This run uses the IHP SG13G2 PDK with a modified .lib file. The gates' delay, capacitance and power values were changed, so the results differ from those of the original IHP SG13G2. The other PDK files (.lef, .gds, wire RC) are unchanged.

## src/rtl/systolic_seq_ctrl_pkg.sv

```systemverilog
// ---------------------------------------------------------------------------
// systolic_seq_ctrl_pkg
//   Shared definitions for the systolic PE row sequencer: default widths,
//   the controller state encoding and a counter-width helper.
// ---------------------------------------------------------------------------
package systolic_seq_ctrl_pkg;

    localparam int DEF_WORDLENGTH   = 16;
    localparam int DEF_NUM_TAPS     = 8;
    localparam int DEF_IDX_W        = 3;
    localparam int DEF_MULT_TIMEOUT = 31;

    typedef enum logic [2:0] {
        ST_IDLE  = 3'd0,
        ST_START = 3'd1,
        ST_WAIT  = 3'd2,
        ST_ACC   = 3'd3,
        ST_EMIT  = 3'd4
    } seq_state_e;

    // Bits needed to hold the values 0..max_count.
    function automatic int cnt_width(input int max_count);
        return $clog2(max_count + 1);
    endfunction

endpackage

```

## src/rtl/systolic_seq_ctrl_wait_timer.sv

```systemverilog
// ---------------------------------------------------------------------------
// systolic_seq_ctrl_wait_timer  (the sequencer's wait timer)
//   Loadable up-counter that measures how many cycles the sequencer has spent
//   waiting on the multiplier.
// Ports
//   clk30x   in   system clock
//   reset    in   synchronous, active-high
//   clear_i  in   load the counter with 0
//   en_i     in   count one waiting cycle
//   first_o  out  counter is 0 (first waiting cycle)
//   tc_o     out  this waiting cycle is the MULT_TIMEOUT-th one
// ---------------------------------------------------------------------------
module systolic_seq_ctrl_wait_timer #(
    parameter int MULT_TIMEOUT = 31,
    parameter int CNT_W        = 5
) (
    input  logic clk30x,
    input  logic reset,
    input  logic clear_i,
    input  logic en_i,
    output logic first_o,
    output logic tc_o
);

    logic [CNT_W-1:0] cnt_q;
    logic [CNT_W-1:0] cnt_d;

    // NOTE: every signal written in an always_comb gets a default first, so no
    // path leaves it unassigned and no latch is inferred.
    always_comb begin
        cnt_d = cnt_q;
        if (clear_i) begin
            cnt_d = '0;
        end else if (en_i && !tc_o) begin
            cnt_d = cnt_q + 1'b1;
        end
    end

    // NOTE: state registers use non-blocking assignments so every flop samples
    // the pre-edge values of the others, matching real hardware.
    always_ff @(posedge clk30x) begin
        if (reset) begin
            cnt_q <= '0;
        end else begin
            cnt_q <= cnt_d;
        end
    end

    assign first_o = (cnt_q == '0);
    // Counter holds (waiting cycles already spent), so the MULT_TIMEOUT-th
    // cycle is the one where it reads MULT_TIMEOUT-1.
    assign tc_o    = (cnt_q == CNT_W'(MULT_TIMEOUT - 1));

endmodule

```

## src/rtl/systolic_seq_ctrl.sv

```systemverilog
// ---------------------------------------------------------------------------
// systolic_seq_ctrl
//   Sequencer for one systolic PE row built on a shared sequential multiplier
//   and adder. Accepts a word, starts the multiplier, waits for its busy flag
//   to drop (with a watchdog), pulses the accumulate load, and after NUM_TAPS
//   words emits the accumulated result.
// Ports
//   clk30x        in   system clock, posedge
//   reset         in   synchronous, active-high
//   in_valid      in   input word offered
//   in_ready      out  controller can accept a word (IDLE only)
//   in_word       in   input word
//   mult_operand  out  registered accepted word, stable until next accept
//   mult_start    out  one-cycle multiplier start pulse
//   mult_busy     in   multiplier busy flag
//   coeff_sel     out  coefficient index (= current word index)
//   acc_clear     out  word index 0: adder's previous-output operand forced to 0
//   acc_load      out  one-cycle pulse: capture adder sum
//   acc_sum       in   adder output
//   out_valid     out  one-cycle pulse: out_word holds a completed result
//   out_word      out  registered result of NUM_TAPS accumulations
//   timeout_err   out  sticky: a multiplication hit the watchdog
// ---------------------------------------------------------------------------
module systolic_seq_ctrl
    import systolic_seq_ctrl_pkg::*;
#(
    parameter int WORDLENGTH   = DEF_WORDLENGTH,
    parameter int NUM_TAPS     = DEF_NUM_TAPS,
    parameter int IDX_W        = DEF_IDX_W,
    parameter int MULT_TIMEOUT = DEF_MULT_TIMEOUT
) (
    input  logic                  clk30x,
    input  logic                  reset,
    input  logic                  in_valid,
    output logic                  in_ready,
    input  logic [WORDLENGTH-1:0] in_word,
    output logic [WORDLENGTH-1:0] mult_operand,
    output logic                  mult_start,
    input  logic                  mult_busy,
    output logic [IDX_W-1:0]      coeff_sel,
    output logic                  acc_clear,
    output logic                  acc_load,
    input  logic [WORDLENGTH-1:0] acc_sum,
    output logic                  out_valid,
    output logic [WORDLENGTH-1:0] out_word,
    output logic                  timeout_err
);

    localparam int CNT_W = cnt_width(MULT_TIMEOUT);

    seq_state_e            state_q,    state_d;
    logic [IDX_W-1:0]      idx_q,      idx_d;
    logic [WORDLENGTH-1:0] operand_q,  operand_d;
    logic [WORDLENGTH-1:0] out_word_q, out_word_d;
    logic                  timeout_q,  timeout_d;

    logic timer_clear;
    logic timer_en;
    logic timer_first;
    logic timer_tc;

    systolic_seq_ctrl_wait_timer #(
        .MULT_TIMEOUT (MULT_TIMEOUT),
        .CNT_W        (CNT_W)
    ) u_seq_wait_timer (
        .clk30x  (clk30x),
        .reset   (reset),
        .clear_i (timer_clear),
        .en_i    (timer_en),
        .first_o (timer_first),
        .tc_o    (timer_tc)
    );

    always_comb begin
        state_d     = state_q;
        idx_d       = idx_q;
        operand_d   = operand_q;
        out_word_d  = out_word_q;
        timeout_d   = timeout_q;
        in_ready    = 1'b0;
        mult_start  = 1'b0;
        acc_load    = 1'b0;
        out_valid   = 1'b0;
        timer_clear = 1'b0;
        timer_en    = 1'b0;

        case (state_q)
            ST_IDLE: begin
                in_ready = 1'b1;
                if (in_valid) begin
                    operand_d = in_word;
                    state_d   = ST_START;
                end
            end
            ST_START: begin
                mult_start  = 1'b1;
                timer_clear = 1'b1;
                state_d     = ST_WAIT;
            end
            ST_WAIT: begin
                timer_en = 1'b1;
                // Busy is ignored on the first WAIT cycle: the multiplier
                // raises it one cycle after seeing the start pulse. A genuine
                // completion wins over a watchdog expiry in the same cycle.
                if (!timer_first && !mult_busy) begin
                    state_d = ST_ACC;
                end else if (timer_tc) begin
                    timeout_d = 1'b1;
                    state_d   = ST_ACC;
                end
            end
            ST_ACC: begin
                acc_load = 1'b1;
                // Wrap at NUM_TAPS-1 explicitly, not at 2**IDX_W.
                if (idx_q == IDX_W'(NUM_TAPS - 1)) begin
                    out_word_d = acc_sum;
                    idx_d      = '0;
                    state_d    = ST_EMIT;
                end else begin
                    idx_d   = idx_q + 1'b1;
                    state_d = ST_IDLE;
                end
            end
            ST_EMIT: begin
                out_valid = 1'b1;
                state_d   = ST_IDLE;
            end
            default: begin
                state_d = ST_IDLE;
            end
        endcase
    end

    always_ff @(posedge clk30x) begin
        if (reset) begin
            state_q    <= ST_IDLE;
            idx_q      <= '0;
            operand_q  <= '0;
            out_word_q <= '0;
            timeout_q  <= 1'b0;
        end else begin
            state_q    <= state_d;
            idx_q      <= idx_d;
            operand_q  <= operand_d;
            out_word_q <= out_word_d;
            timeout_q  <= timeout_d;
        end
    end

    assign mult_operand = operand_q;
    assign out_word     = out_word_q;
    assign timeout_err  = timeout_q;
    assign coeff_sel    = idx_q;
    // The index only changes on the edge leaving ACC, so both controls are
    // stable from START through ACC; outside that window acc_clear is held low.
    assign acc_clear    = (idx_q == '0) &&
                          (state_q == ST_START || state_q == ST_WAIT || state_q == ST_ACC);

endmodule
```

## config.mk

```make
export PLATFORM = ihp-sg13g2
export DESIGN_NAME = systolic_seq_ctrl
export DESIGN_NICKNAME = d
export VERILOG_FILES = /design/src/rtl/systolic_seq_ctrl_pkg.sv /design/src/rtl/systolic_seq_ctrl_wait_timer.sv /design/src/rtl/systolic_seq_ctrl.sv
export SDC_FILE = /design/constraint.sdc
export NUM_CORES = 1
export LEC_CHECK = 0
export BUFFER_PORTS_ARGS = -buffer_cell sg13g2_buf_2
export CAP_MARGIN = 0
export CORE_ASPECT_RATIO = 0.8
export CORE_MARGIN = 35
export CORE_UTILIZATION = 30
export DETAILED_ROUTE_END_ITERATION = 10
export LIB_FILES = /design/modified/sg13g2_stdcell_typ_1p20V_25C.lib
export PLACE_DENSITY = 0.58
export SYNTH_ARGS = -nofsm -noshare
export SYNTH_HDL_FRONTEND = slang
export SYNTH_SLANG_ARGS = --single-unit
export TNS_END_PERCENT = 100
```

## constraint.sdc

```tcl
create_clock -name clk30x -period 4.1 [get_ports clk30x]
set_clock_uncertainty 0.15 [all_clocks]
set_input_delay 0.41 -clock clk30x [delete_from_list [all_inputs] [get_ports clk30x]]
set_output_delay 0.41 -clock clk30x [all_outputs]
set_load 0.02 [all_outputs]
```

## ihp-sg13g2_excerpts/config.mk

```make
# From ihp-sg13g2/config.mk (excerpt)
# The design's config.mk overrides what is set with ?=.
export DONT_USE_CELLS += \
sg13g2_lgcp_1 \
sg13g2_sighold \
sg13g2_slgcp_1 \
sg13g2_dfrbp_2
export CORE_MARGIN ?= 17.5
export PLACE_DENSITY ?= 0.65
export MIN_ROUTING_LAYER    ?= Metal2
export MAX_ROUTING_LAYER    ?= Metal5
```

## ihp-sg13g2_excerpts/tech.lef

```lef
# From ihp-sg13g2/lef/sg13g2_tech.lef (excerpt)
LAYER Metal2
  TYPE ROUTING ;
  DIRECTION VERTICAL ;
  PITCH 0.48 ;
  WIDTH 0.20 ;
END Metal2
LAYER Metal3
  TYPE ROUTING ;
  DIRECTION HORIZONTAL ;
  PITCH 0.42 ;
  WIDTH 0.20 ;
END Metal3
LAYER Metal4
  TYPE ROUTING ;
  DIRECTION VERTICAL ;
  PITCH 0.48 ;
  WIDTH 0.20 ;
END Metal4
LAYER Metal5
  TYPE ROUTING ;
  DIRECTION HORIZONTAL ;
  PITCH 0.42 ;
  WIDTH 0.20 ;
END Metal5
# From ihp-sg13g2/lef/sg13g2_stdcell.lef (excerpt)
SITE CoreSite
  CLASS CORE ;
  SIZE 0.48 BY 3.78 ;
END CoreSite
```

## ihp-sg13g2_excerpts/setRC.tcl

```tcl
# From ihp-sg13g2/setRC.tcl (excerpt)
# kohm/um and pF/um, for estimates until the routed wires are extracted.
set_layer_rc -layer Metal2 -resistance 2.53519E-03 -capacitance 1.69121E-04
set_layer_rc -layer Metal3 -resistance 1.54329E-03 -capacitance 1.82832E-04
set_layer_rc -layer Metal4 -resistance 6.31424E-04 -capacitance 1.66454E-04
set_layer_rc -layer Metal5 -resistance 6.84051E-04 -capacitance 8.57431E-05
set_wire_rc -signal -resistance 2.07259E-03 -capacitance 1.73072E-04
set_wire_rc -clock -resistance 2.48603E-03 -capacitance 1.44812E-04
```

## ihp-sg13g2_excerpts/modified/cells.lib

```liberty
/* modified .lib: these are not the original PDK's values */
/* An excerpt, not the whole library; the values are the modified ones that the flow read. Cells:
   for some kinds of gate, the type with the most instances after synthesis (run 1). Some cells of
   the worst setup path after layout (run 1) are included. Delay tables are given for some arcs of
   that path, cut to the rows and columns near its slews and loads. Further tables are examples,
   with their first few index points only. Everything else is left out. */
/* /design/modified/sg13g2_stdcell_typ_1p20V_25C.lib (modified) */
library (sg13g2_stdcell_typ_1p20V_25C) {
  delay_model : table_lookup;
  capacitive_load_unit (1,pf);
  leakage_power_unit : "1pW";
  time_unit : "1ns";
  voltage_unit : "1V";
  input_threshold_pct_fall : 50;
  input_threshold_pct_rise : 50;
  nom_voltage : 1.2;
  output_threshold_pct_fall : 50;
  output_threshold_pct_rise : 50;
  slew_lower_threshold_pct_fall : 20;
  slew_lower_threshold_pct_rise : 20;
  slew_upper_threshold_pct_fall : 80;
  slew_upper_threshold_pct_rise : 80;
  power_lut_template (POWER_7x7ds1) {
    variable_1 : input_transition_time;
    variable_2 : total_output_net_capacitance;
  }
  lu_table_template (TIMING_DELAY_7x7ds1) {
    variable_1 : input_net_transition;
    variable_2 : total_output_net_capacitance;
  }
  power_lut_template (passive_POWER_7x1ds1) {
    variable_1 : input_transition_time;
  }
  cell (sg13g2_a21oi_1) {
    area : 9.072;
    cell_leakage_power : 107.608;
    pin (Y) {
      direction : "output";
      function : "!((A1*A2)+B1)";
      timing () {
        related_pin : "A1";
        timing_sense : negative_unate;
        timing_type : combinational;
        cell_rise (TIMING_DELAY_7x7ds1) {
          index_1 ("0.0186, 0.0966");
          index_2 ("0.001, 0.0234");
          values ( \
            "0.0633288, 0.241249", \
            "0.0980745, 0.285069" \
          );
        }
      }
      internal_power () {
        related_pin : "B1";
        rise_power (POWER_7x7ds1) {
          index_1 ("0.0186, 0.0966");
          index_2 ("0.001, 0.0234, 0.039");
          values ( \
            "0.00194021, 0.00232732, 0.00229161", \
            "0.00188878, 0.00211201, 0.00215356" \
          );
        }
      }
    }
    pin (A1) {
      direction : "input";
      capacitance : 0.002381;
    }
    pin (A2) {
      direction : "input";
      capacitance : 0.0024091;
    }
    pin (B1) {
      direction : "input";
      capacitance : 0.00227385;
    }
  }
  cell (sg13g2_and2_1) {
    area : 9.072;
    cell_leakage_power : 114.216;
    pin (X) {
      direction : "output";
      function : "(A*B)";
      timing () {
        related_pin : "A";
        timing_sense : positive_unate;
        timing_type : combinational;
        cell_rise (TIMING_DELAY_7x7ds1) {
          index_1 ("0.0186, 0.0966, 0.174");
          index_2 ("0.001, 0.0234, 0.039");
          values ( \
            "0.0722643, 0.147239, 0.194876", \
            "0.107351, 0.183387, 0.23094", \
            "0.130376, 0.207313, 0.255112" \
          );
        }
      }
    }
    pin (A) {
      direction : "input";
      capacitance : 0.00172894;
    }
    pin (B) {
      direction : "input";
      capacitance : 0.00172456;
    }
  }
  cell (sg13g2_buf_1) {
    area : 7.2576;
    cell_leakage_power : 72.8092;
    pin (X) {
      direction : "output";
      function : "A";
      timing () {
        related_pin : "A";
        timing_sense : positive_unate;
        timing_type : combinational;
        cell_fall (TIMING_DELAY_7x7ds1) {
          index_1 ("0.0966, 0.174, 0.3294");
          index_2 ("0.001, 0.0234");
          values ( \
            "0.0923198, 0.153507", \
            "0.113855, 0.176541", \
            "0.143343, 0.210156" \
          );
        }
      }
    }
    pin (A) {
      direction : "input";
      capacitance : 0.00233129;
    }
  }
  cell (sg13g2_dfrbpq_1) {
    area : 48.9888;
    cell_leakage_power : 541.147;
    pin (Q) {
      direction : "output";
      function : "IQ";
      timing () {
        related_pin : "CLK";
        timing_sense : non_unate;
        timing_type : rising_edge;
        cell_fall (TIMING_DELAY_7x7ds1) {
          index_1 ("0.0186, 0.0966");
          index_2 ("0.001, 0.0234, 0.039, 0.0648");
          values ( \
            "0.189771, 0.257215, 0.299789, 0.370057", \
            "0.23603, 0.303629, 0.346372, 0.416602" \
          );
        }
      }
    }
    pin (CLK) {
      direction : "input";
      capacitance : 0.00246502;
      internal_power () {
        rise_power (passive_POWER_7x1ds1) {
          index_1 ("0.0186, 0.0966");
          values ( \
            "0.0118201, 0.0114067" \
          );
        }
      }
    }
    pin (D) {
      direction : "input";
      capacitance : 0.00126346;
    }
    pin (RESET_B) {
      direction : "input";
      capacitance : 0.00452713;
    }
    ff (IQ,IQN) {
      clear : "RESET_B'";
      clocked_on : "CLK";
      next_state : "D";
    }
  }
  cell (sg13g2_inv_1) {
    area : 5.4432;
    cell_leakage_power : 59.223;
    pin (Y) {
      direction : "output";
      function : "!(A)";
      timing () {
        related_pin : "A";
        timing_sense : negative_unate;
        timing_type : combinational;
        cell_rise (TIMING_DELAY_7x7ds1) {
          index_1 ("0.0186, 0.0966, 0.174");
          index_2 ("0.001, 0.0234, 0.039");
          values ( \
            "0.0312583, 0.129043, 0.194768", \
            "0.0605468, 0.193616, 0.26196", \
            "0.0751781, 0.244766, 0.32108" \
          );
        }
      }
    }
    pin (A) {
      direction : "input";
      capacitance : 0.00278143;
    }
  }
  cell (sg13g2_nand2_1) {
    area : 7.2576;
    cell_leakage_power : 38.9979;
    pin (Y) {
      direction : "output";
      function : "!(A*B)";
      timing () {
        related_pin : "A";
        timing_sense : negative_unate;
        timing_type : combinational;
        cell_rise (TIMING_DELAY_7x7ds1) {
          index_1 ("0.0186, 0.0966, 0.174");
          index_2 ("0.001, 0.0234, 0.039");
          values ( \
            "0.0231724, 0.0885975, 0.132698", \
            "0.0445797, 0.132103, 0.177777", \
            "0.0552629, 0.166574, 0.217703" \
          );
        }
      }
      internal_power () {
        related_pin : "B";
        rise_power (POWER_7x7ds1) {
          index_1 ("0.0186, 0.0966");
          index_2 ("0.001, 0.0234, 0.039");
          values ( \
            "0.00214833, 0.00231082, 0.00228364", \
            "0.00198032, 0.00216089, 0.00216662" \
          );
        }
      }
    }
    pin (A) {
      direction : "input";
      capacitance : 0.00285707;
    }
    pin (B) {
      direction : "input";
      capacitance : 0.00294834;
    }
  }
  cell (sg13g2_nor2_1) {
    area : 7.2576;
    cell_leakage_power : 61.3634;
    pin (Y) {
      direction : "output";
      function : "!(A+B)";
    }
    pin (A) {
      direction : "input";
      capacitance : 0.00288865;
    }
    pin (B) {
      direction : "input";
      capacitance : 0.00277311;
    }
  }
  cell (sg13g2_nor2b_1) {
    area : 9.072;
    pin (Y) {
      direction : "output";
      function : "!(A+!B_N)";
      timing () {
        related_pin : "B_N";
        timing_sense : positive_unate;
        timing_type : combinational;
        cell_rise (TIMING_DELAY_7x7ds1) {
          index_1 ("0.174, 0.3294, 0.6408");
          index_2 ("0.001, 0.0234, 0.039");
          values ( \
            "0.196833, 0.401025, 0.540584", \
            "0.244373, 0.449799, 0.589684", \
            "0.309501, 0.519763, 0.659079" \
          );
        }
      }
    }
    pin (A) {
      direction : "input";
      capacitance : 0.00277731;
    }
    pin (B_N) {
      direction : "input";
      capacitance : 0.00215263;
    }
  }
  cell (sg13g2_nor4_1) {
    area : 10.8864;
    pin (Y) {
      direction : "output";
      function : "!(A+B+C+D)";
      timing () {
        related_pin : "D";
        timing_sense : negative_unate;
        timing_type : combinational;
        cell_rise (TIMING_DELAY_7x7ds1) {
          index_1 ("0.0186, 0.0966, 0.174");
          index_2 ("0.001, 0.0234");
          values ( \
            "0.110488, 0.52806", \
            "0.148398, 0.567548", \
            "0.177842, 0.609556" \
          );
        }
      }
    }
    pin (A) {
      direction : "input";
      capacitance : 0.00283741;
    }
    pin (B) {
      direction : "input";
      capacitance : 0.00285285;
    }
    pin (C) {
      direction : "input";
      capacitance : 0.00282371;
    }
    pin (D) {
      direction : "input";
      capacitance : 0.00269096;
    }
  }
  cell (sg13g2_o21ai_1) {
    area : 9.072;
    cell_leakage_power : 94.98;
    pin (Y) {
      direction : "output";
      function : "!((A1+A2)*B1)";
      timing () {
        related_pin : "A1";
        timing_sense : negative_unate;
        timing_type : combinational;
        cell_rise (TIMING_DELAY_7x7ds1) {
          index_1 ("0.0186, 0.0966, 0.174");
          index_2 ("0.001, 0.0234");
          values ( \
            "0.070852, 0.237045", \
            "0.101069, 0.271394", \
            "0.120717, 0.300791" \
          );
        }
      }
    }
    pin (A1) {
      direction : "input";
      capacitance : 0.00313554;
    }
    pin (A2) {
      direction : "input";
      capacitance : 0.00310676;
    }
    pin (B1) {
      direction : "input";
      capacitance : 0.00298496;
    }
  }
  cell (sg13g2_or2_2) {
    area : 10.8864;
    cell_leakage_power : 95.8278;
    pin (X) {
      direction : "output";
      function : "(A+B)";
      timing () {
        related_pin : "A";
        timing_sense : positive_unate;
        timing_type : combinational;
        cell_rise (TIMING_DELAY_7x7ds1) {
          index_1 ("0.0186, 0.0966");
          index_2 ("0.001, 0.0468, 0.078");
          values ( \
            "0.0985346, 0.204517, 0.269125", \
            "0.160021, 0.26714, 0.331723" \
          );
        }
      }
    }
    pin (A) {
      direction : "input";
      capacitance : 0.00255433;
    }
    pin (B) {
      direction : "input";
      capacitance : 0.00237498;
    }
  }
  cell (sg13g2_tiehi) {
    area : 7.2576;
    cell_leakage_power : 29.6137;
    pin (L_HI) {
      direction : "output";
      function : "1";
    }
  }
  cell (sg13g2_xnor2_1) {
    area : 14.5152;
    cell_leakage_power : 149.971;
    pin (Y) {
      direction : "output";
      function : "!(A^B)";
      timing () {
        related_pin : "A";
        timing_sense : non_unate;
        timing_type : combinational;
        cell_rise (TIMING_DELAY_7x7ds1) {
          index_1 ("0.0186, 0.0966");
          index_2 ("0.001, 0.0234, 0.039");
          values ( \
            "0.0783304, 0.268438, 0.39794", \
            "0.11799, 0.31476, 0.444786" \
          );
        }
      }
    }
    pin (A) {
      direction : "input";
      capacitance : 0.00522826;
    }
    pin (B) {
      direction : "input";
      capacitance : 0.00473213;
    }
  }
}
```

Results with the modified .lib:
-- Use of the excerpt's cells after synthesis (run 1)
- cells by type (library cell ; count ; total area (µm²)):
    nand2_1 ; 68 ; 493.5
    dfrbpq_1 ; 44 ; 2155.5
    a21oi_1 ; 24 ; 217.7
    nor2_1 ; 12 ; 87.1
    buf_1 ; 6 ; 43.5
    xnor2_1 ; 5 ; 72.6
    inv_1 ; 5 ; 27.2
    nor4_1 ; 4 ; 43.5
    nor2b_1 ; 3 ; 27.2
    and2_1 ; 2 ; 18.1
    o21ai_1 ; 2 ; 18.1
    or2_2 ; 1 ; 10.9
    tiehi ; 1 ; 7.3
    other types (13) ; 36 ; 468.1
    all cells ; 213 ; 3690.5

-- Worst setup path after layout (run 1), arc by arc
Extracted parasitics: loads include the wires, and delays are computed at the effective capacitance, not at the whole load.
- kind: reg2out
- clock arrival at the launching flip-flop: 0.2496 ns
- arc by arc (library cell ; timing arc ; transitions ; wire delay to the input (ns) ; input slew (ns) ; output load (pF) ; arc delay (ns)):
    dfrbpq_1 ; CLK -> Q ; rise -> fall ; 0.0000 ; 0.0466 ; 0.0290 ; 0.2889
    buf_1 ; A -> X ; fall -> fall ; 0.0001 ; 0.1160 ; 0.0127 ; 0.1298
    nor4_1 ; D -> Y ; fall -> rise ; 0.0001 ; 0.0536 ; 0.0030 ; 0.1643
    nor2b_1 ; B_N -> Y ; rise -> rise ; 0.0000 ; 0.1816 ; 0.0033 ; 0.2201
    buf_2 ; A -> X ; rise -> rise ; 0.0000 ; 0.0906 ; 0.0255 ; 0.1386
- arrival: 1.1921 ns
- data required time: 3.5400 ns
- setup slack: 2.3479 ns

Results with the modified .lib:
==> results of run 1 <==
-- metal layers --
layer	wire length [um]	track usage, %	part of all wire [%]
Metal3	4120	6.41	46
Metal2	4760	8.78	54
Metal4	15	0	0.17
Metal5	0	0	0
-- through the flow --
step	hold WS [ps]	utilization (%)	setup WS, ps	cell area [um2]	instances
after detailed placement	210	39.8	2430	4660	336
after global routing	179	41.3	2230	4830	349
final	201	41.3	2350	4830	349
after CTS	183	41.3	2310	4830	349
after global placement	205	39.8	2380	4660	336
after floorplan	257	-	2630	4000	256
-- final cells by class --
cell class / instances / area (um2)
fillers: 764 / 6870
flip-flops and latches: 44 / 2160
multi-input cells: 151 / 1350
repair buffers: 92 / 806
tie cells: 44 / 319
clock buffers: 13 / 167
inverters: 5 / 27.2
-- placed cells by master, fill, tap and decap left out, drive strengths merged --
cell    instances
nand3           3
buf           105
or2             1
nor4            4
nand3b          1
o21ai           2
a21o            2
nor2b           3
tiehi          44
xnor2           5
a21oi          34
nand4           1
and2            2
nor3            7
dfrbpq         44
nand2b          2
xor2            3
inv             5
nand2          68
nor2           13
-- kinds of logic after synthesis --
family | after synthesis | share of synthesized area [%]
xor gates and xnor gates | 8 | 3.15
DFF | 44 | 58.4
buffers and inverters | 17 | 4.72
and+or+nand+nor | 105 | 22.5
other | 1 | 0.197
AOI/OAI and AO/OA | 38 | 11.0
-- cells in the mapped netlist (all sizes together), types with 2 or more instances --
cell type	number	area (um2)
xor2	3	43.5
dfrbpq	44	2160
nor3	7	70.8
a21o	2	25.4
nor4	4	43.5
nor2b	3	27.2
nand2	68	494
and2	2	18.1
buf	12	147
nor2	13	98.0
xnor2	5	72.6
a21oi	34	363
o21ai	2	18.1
nand3	3	27.2
inv	5	27.2
nand2b	2	18.1
-- sequential cells by signal, indices dropped and copies added, names as in the netlist --
signal / count
coeff_sel: 3
mult_operand: 16
out_word: 16
state_q: 3
timeout_err: 1
u_seq_wait_timer.cnt_q: 5
-- power groups by stage --
stage	sequential, mW	clock (mW)	combinational (mW)
final	0.652	0.182	0.0823
after global routing	0.652	0.209	0.0945
after CTS	0.652	0.191	0.0847
after detailed placement	0.661	0	0.0842
after global placement	0.660	0	0.0839
after floorplan	0.666	0	0.0404
-- worst min-delay path: cells and delay by family --
family | cells | cell delay, ps
AOI/OAI and AO/OA | 1 | 60
and+or+nand+nor | 1 | 30
buffers and inverters | 1 | 60
-- worst max-delay path by stage --
stage,from,to,slack [ps],depth (start not counted)
after floorplan,coeff_sel[0],acc_clear,2630,2
after global placement,state_q[2],out_word[6],2380,6
after detailed placement,state_q[2],out_word[6],2430,6
after CTS,state_q[2],acc_clear,2310,4
after global routing,state_q[2],acc_clear,2230,4
final,state_q[2],acc_clear,2350,4
==> results.json, run 1 <==
{
  "slew_headroom_pct": 87.9,
  "syn_area_um2": 3690,
  "wire_per_inst_um": 25.5,
  "cts_root_buffer": "buf_4",
  "grt_max_degree": 9,
  "vias_per_cell": 4.77,
  "drc": 0,
  "cp-end-kind": "output port",
  "ctsResizeCount": 0,
  "drt_first_pass_iters": 4,
  "rr_endpoint": "out_word[9]",
  "rr_worst_depth": 6,
  "postCtsSetupBuffers": 0,
  "worst_pin_slew_ps": 303,
  "worstHoldEndpoint": "out_word[4]",
  "critPathMaxFanout": 7,
  "cts_tree": "built",
  "switchingPower_mw": 0.154,
  "nNetsFinal": 383,
  "slowest_stage": "dfrbpq_1",
  "p_per_area_nw_per_um2": 190,
  "ys.flop_type": "dfrbpq_1",
  "first_iter_violations": 61,
  "clock_path_buffers": 2,
  "hold_start": "acc_sum[4]",
  "die_h_um": 169,
  "path_cells": "buf_1 -> nor4_1 -> nor2b_1 -> buf_2",
  "arrival_ps": 1190,
  "port_buffers": 76,
  "grt_usage_pct": 3.74,
  "yosysUniqueCellTypes": 26,
  "setup_viol": 0,
  "min_path_type": "input pin to flop",
  "period_needed_ps": 1750,
  "syn_to_final_growth_pct": 30.8,
  "synth-warning-count": 1,
  "overflow": 0,
  "taps": 0,
  "hold_depth": 3,
  "design.portCount": 77,
  "initial_core_util_pct": 31.5,
  "grt_pass1_vias": 1891,
  "path_clk_slew_ps": 50,
  "cts_hold_buf": 0,
  "syn-mean-instance-area_um2": 17.3,
  "intPower_mw": 0.762,
  "worstPathRequired_ps": 3540,
  "crit_buf_inv": 2,
  "routed_wl_mm": 8.90,
  "cp_top_family": "simple AND/OR/NAND/NOR gates",
  "power.share.sequential_pct": 71.2,
  "clkLatencyLatePin_ps": 250,
  "ant_nets": 0,
  "drv_fanout": 0,
  "r2r-start": "state_q[2]",
  "power_mw": 0.916,
  "slew_violations": 0,
  "fmax_ghz": 0.571,
  "hold_viol_final": 0,
  "worst-setup-path-type": "flop to output port",
  "dieArea_um2": 32800,
  "dp_hpwl_mm": 7.43,
  "routed-via-count": 1666,
  "outcome": "complete, no violations",
  "p_clk_share_pct": 19.8,
  "fin_setup_tns_ps": 0,
  "cts_buffers": 9,
  "clock-sinks": 44,
  "gp_congestion": 0.528,
  "maxCapViolations": 0,
  "startpoint_type": "flop",
  "die_x_um": 194,
  "row_count": 25,
  "diodes": 0,
  "switching_share_pct": 16.8,
  "fp.coreArea_um2": 11700,
  "rsz0062_at_grt": "false",
  "synth_cells": 213,
  "yosysSeqAreaShare_pct": 58.4,
  "critPathMaxStageDelay_ps": 290,
  "grt_antenna_before_repair": 0,
  "grt_pass1_wl_mm": 13.1,
  "r2r_setup_slack_ps": 2450,
  "cts-htree-levels": 3,
  "ir_worst_vdd_mv": 1.89,
  "power_frac_comb_pct": 9.0,
  "min_period_over_period_pct": 42.7,
  "synth-seq-cells": 44,
  "leakage_nw": 243,
  "post_route_cells_drive_above_1_share_pct": 29.2
}
Power figures use the tool's default switching activity.
==> run 2, diff against run 1 <==
Settings changed: ABC_AREA set to 1.
Clock period 4.1 ns to 1.7 ns, I/O delays scaled along.
Results with the modified .lib:
==> results.json, run 2 <==
{
  "rsz0062_at_grt": "false",
  "design.portCount": 77,
  "wire_per_inst_um": 21.6,
  "ys_top_cells_by_area": "dfrbpq_1 59%, o21ai_1 9.6%, inv_1 9.0%, a21oi_1 8.6%, nand2_1 4.7%",
  "arrival_ps": 1440,
  "grt_max_degree": 9,
  "synth_cells": 236,
  "dpl-instance-area_um2": 4760,
  "grt_pass1_wl_mm": 12.6,
  "path_clk_slew_ps": 50,
  "initial_core_util_pct": 31.6,
  "netlist.top_cell.by_area": "dfrbpq_1",
  "yosysUniqueCellTypes": 19,
  "drv_fanout": 0,
  "slew_headroom_pct": 89.7,
  "grt_antenna_before_repair": 0,
  "final_cell_area_um2": 5420,
  "nNetsFinal": 444,
  "startpoint_type": "flop",
  "dp_hpwl_mm": 7.25,
  "hold_viol_final": 0,
  "mostFrequentLayoutCell": "buf_2",
  "synth_top_area_share_pct": 58.6,
  "dieArea_um2": 32800,
  "port_buffers": 76,
  "gp_congestion": 0.538,
  "routed-via-count": 1854,
  "synth_most_common_cell": "inv_1",
  "die_h_um": 169,
  "vias_per_cell": 4.52,
  "layout_common_cells": "84 x buf_2, 61 x inv_1, 44 x dfrbpq_1, 44 x tiehi, 39 x o21ai_1",
  "synth-seq-cells": 44,
  "outcome": "complete, no violations",
  "critPathMaxFanout": 8,
  "cts_tree": "built",
  "synth-warning-count": 1,
  "fillCellCount": 729,
  "ant_nets": 0,
  "leakage_nw": 233,
  "routed_wl_mm": 8.85,
  "row_count": 25,
  "grt_usage_pct": 3.60,
  "cts_root_buffer": "buf_4",
  "period_needed_ps": 1490,
  "syn-mean-instance-area_um2": 15.6,
  "setup_viol": 0,
  "cts-htree-levels": 3,
  "clock_path_buffers": 2,
  "ir_worst_vdd_mv": 7.00,
  "cp-end-kind": "flop",
  "grt_pass1_vias": 1933,
  "fp.coreArea_um2": 11700,
  "diodes": 0,
  "drt_first_pass_iters": 4,
  "cts_buffers": 9,
  "overflow": 0,
  "syn_area_um2": 3680,
  "synth_common_cells": "61 x inv_1, 44 x dfrbpq_1, 39 x o21ai_1",
  "slew_violations": 0,
  "worst_pin_slew_ps": 258,
  "worst-setup-path-type": "flop to flop",
  "worstPathRequired_ps": 1640,
  "fmax_ghz": 0.669,
  "clock-sinks": 44,
  "ys.flop_type": "dfrbpq_1",
  "die_x_um": 194,
  "min_path_type": "input pin to flop",
  "maxCapViolations": 0,
  "clkLatencyLatePin_ps": 250,
  "p_per_area_nw_per_um2": 423,
  "first_iter_violations": 69,
  "yosysSeqAreaShare_pct": 58.6,
  "min_period_over_period_pct": 87.9,
  "drc": 0,
  "postCtsSetupBuffers": 0,
  "fin_setup_tns_ps": 0,
  "taps": 0,
  "syn_to_final_growth_pct": 47.3,
  "post_route_cells_drive_above_1_share_pct": 24.4
}
==> run 2: final cells by class <==
type / count / area, um2 / area share [%]
clock buffers: 13 / 167 / 3.08
inverters: 62 / 343 / 6.33
multi-input cells: 119 / 1060 / 19.5
flip-flops and latches: 44 / 2160 / 39.8
tie cells: 44 / 319 / 5.89
repair buffers: 128 / 1380 / 25.4
==> run 2: worst paths after layout <==
check,end,start,slack (ps),cells past startpoint
worst max-delay path,out_word[15],state_q[2],210,7
worst min-delay path,mult_operand[15],in_word[15],10,3
worst min register to register,mult_operand[10],mult_operand[10],230,2
worst max register to register,out_word[15],state_q[2],210,7
==> run 2: power by group <==
part           total (mW)  internal (mW)  switching (mW)
clock network       0.431          0.210           0.221
logic               0.270          0.118           0.152
registers            1.59           1.57          0.0179
==> run 2: critical path, cell delays in order, from the launching register on <==
cell	delay, ps
dfrbpq_1	260
inv_4	60
nand3_1	110
nor2_2	270
buf_8	150
buf_1	160
o21ai_1	100
a21oi_1	90
==> run 2: kinds of logic after synthesis <==
family | share of synthesized area [%]
buffers and inverters | 12.5
and+or+nand+nor | 9.32
xor gates and xnor gates | 0.394
AOI/OAI and AO/OA | 19.0
other | 0.197
DFF | 58.6
==> run 2: through the flow <==
| step | std cells | setup WS, ps | total power, mW | hold WS (ps) | util [%] |
|---|---|---|---|---|---|
| 6_report | 410 | 205 | 2.29 | 13.4 | 46.5 |
| 5_1_grt | 410 | 34.0 | 2.39 | 6.56 | 46.5 |
| 3_5_place_dp | 367 | 202 | 1.85 | 216 | 40.9 |
| 3_3_place_gp | 366 | 267 | 1.84 | 210 | 40.8 |
| 4_1_cts | 407 | 191 | 2.32 | 1.40 | 46.1 |
| 2_1_floorplan | 279 | 329 | 1.74 | 154 | - |
==> run 2: layer usage <==
layer / part of all wire (%) / global-route usage (%) / routed length, um
Metal2: 53 / 8.28 / 4660
Metal3: 47 / 6.28 / 4150
Metal4: 0.53 / 0 / 47
Metal5: 0 / 0 / 0
==> run 2: repair_timing <==
action / 4_1_cts / 5_1_grt
gates resized for setup: 0 / 0
hold endpoints to repair: 27 / 3
hold buffers: 27 / 3
==> run 3, diff against run 2 <==
Settings changed: RECOVER_POWER set to 25.
Results with the modified .lib:
==> results.json, run 3 (synthesized netlist as in run 2, its figures left out) <==
{
  "arrival_ps": 1430,
  "ant_nets": 0,
  "wl_metal2_mm": 4.62,
  "grt_pass1_vias": 1933,
  "critPathMaxFanout": 8,
  "top_layer": "Metal4",
  "worst_pin_slew_ps": 258,
  "ir_worst_vdd_mv": 7.00,
  "clock_path_buffers": 2,
  "r2r-start": "state_q[2]",
  "fmax_ghz": 0.670,
  "clock-sinks": 44,
  "drt_first_pass_iters": 4,
  "grt_max_degree": 9,
  "diodes": 0,
  "ff_latch_area_um2": 2160,
  "taps": 0,
  "cts_tree": "built",
  "drc": 0,
  "min_path_type": "input pin to flop",
  "die_x_um": 194,
  "wire_per_inst_um": 21.5,
  "rsz0062_at_grt": "false",
  "power_frac_comb_pct": 11.6,
  "syn_to_final_growth_pct": 46.3,
  "startpoint_type": "flop",
  "dieArea_um2": 32800,
  "intPower_mw": 1.89,
  "cp-end-kind": "flop",
  "leakage_nw": 232,
  "cts-htree-levels": 3,
  "layout_common_cells": "63 x buf_2, 61 x inv_1, 44 x dfrbpq_1, 44 x tiehi, 39 x o21ai_1",
  "slew_violations": 0,
  "fin_cells": 410,
  "cts_root_buffer": "buf_4",
  "worst-setup-path-type": "flop to flop",
  "port_buffers": 76,
  "routed-via-count": 1864,
  "design.portCount": 77,
  "row_count": 25,
  "ctsResizeCount": 0,
  "multi_input_area_um2": 1060,
  "fp.coreArea_um2": 11700,
  "routed_wl_mm": 8.82,
  "dp_cells": 367,
  "grt_usage_pct": 3.60,
  "mostFrequentLayoutCell": "buf_2",
  "fillCellCount": 744,
  "setup_viol": 0,
  "clkLatencyLatePin_ps": 250,
  "post_route_cells_drive_above_1_share_pct": 19.3,
  "wl_metal3_mm": 4.14,
  "wl_metal4_um": 56,
  "cts_hold_buf": 27,
  "switching_share_pct": 17.0,
  "drv_fanout": 0,
  "nNetsFinal": 444,
  "gp_congestion": 0.538,
  "path_clk_slew_ps": 50,
  "grt_pass1_wl_mm": 12.6,
  "outcome": "complete, no violations",
  "switchingPower_mw": 0.389,
  "maxCapViolations": 0,
  "postCtsSetupBuffers": 0,
  "p_per_area_nw_per_um2": 424,
  "first_iter_violations": 65,
  "worstPathRequired_ps": 1640,
  "hold_viol_final": 0,
  "p_clk_share_pct": 18.8,
  "cp-startpoint": "state_q[2]",
  "fin_setup_tns_ps": 0,
  "slew_headroom_pct": 89.7,
  "vias_per_cell": 4.55,
  "overflow": 0,
  "min_period_over_period_pct": 87.9,
  "power.share.sequential_pct": 69.6,
  "period_needed_ps": 1490,
  "initial_core_util_pct": 31.6,
  "hold_start": "in_word[15]",
  "cts_buffers": 9,
  "dp_hpwl_mm": 7.25,
  "die_h_um": 169,
  "grt_antenna_before_repair": 0
}
-- run 3: changes by cell type in the layout (fill, tap and decap cells not counted) --
cell / change
buf_1: +21
buf_2: -21
-- run 3: worst max-delay path, cell delays in order (launching register included) --
cell and delay [ps]:
dfrbpq_1 260, inv_4 60, nand3_1 110, nor2_2 270
buf_8 150, buf_1 160, o21ai_1 90, a21oi_1 90
-- run 3: routing by layer --
| metal | vias to the layer above | GRT usage, % |
|---|---|---|
| Metal1 | 1077 | - |
| Metal2 | 774 | 8.28 |
| Metal3 | 13 | 6.28 |
| Metal4 | 0 | 0 |
| Metal5 | - | 0 |
-- run 3: final timing paths --
check	to	slack [ps]	cells after the start
setup / recovery	out_word[15]	210	7
hold / removal	mult_operand[15]	10	3
setup reg to reg	out_word[15]	210	7
hold reg to reg	mult_operand[10]	230	2
-- run 3: cell type report --
type,count,share of cell area [%]
clock buffer,13,3.10
inverter,62,6.37
multi-input combinational,119,19.7
sequential,44,40.1
tie,44,5.93
timing repair buffer,128,24.9
-- run 3: power groups by stage --
stage,clock network (mW),logic [mW],registers (mW)
after floorplan,0,0.103,1.63
after detailed placement,0,0.237,1.61
final,0.430,0.264,1.59
after CTS,0.456,0.272,1.59
after global placement,0,0.235,1.61
after global routing,0.492,0.297,1.59
-- run 3: per-stage QoR --
| step | utilization (%) | total power, mW | instance area, um2 | hold slack (ps) | setup WS, ps |
|---|---|---|---|---|---|
| after global routing | 46.2 | 2.38 | 5380 | 6.56 | 34.0 |
| after global placement | 40.8 | 1.84 | 4760 | 210 | 267 |
| after floorplan | - | 1.74 | 3990 | 154 | 329 |
| final | 46.2 | 2.28 | 5380 | 13.0 | 206 |
| after CTS | 46.1 | 2.32 | 5370 | 1.40 | 191 |
| after detailed placement | 40.9 | 1.85 | 4760 | 216 | 202 |
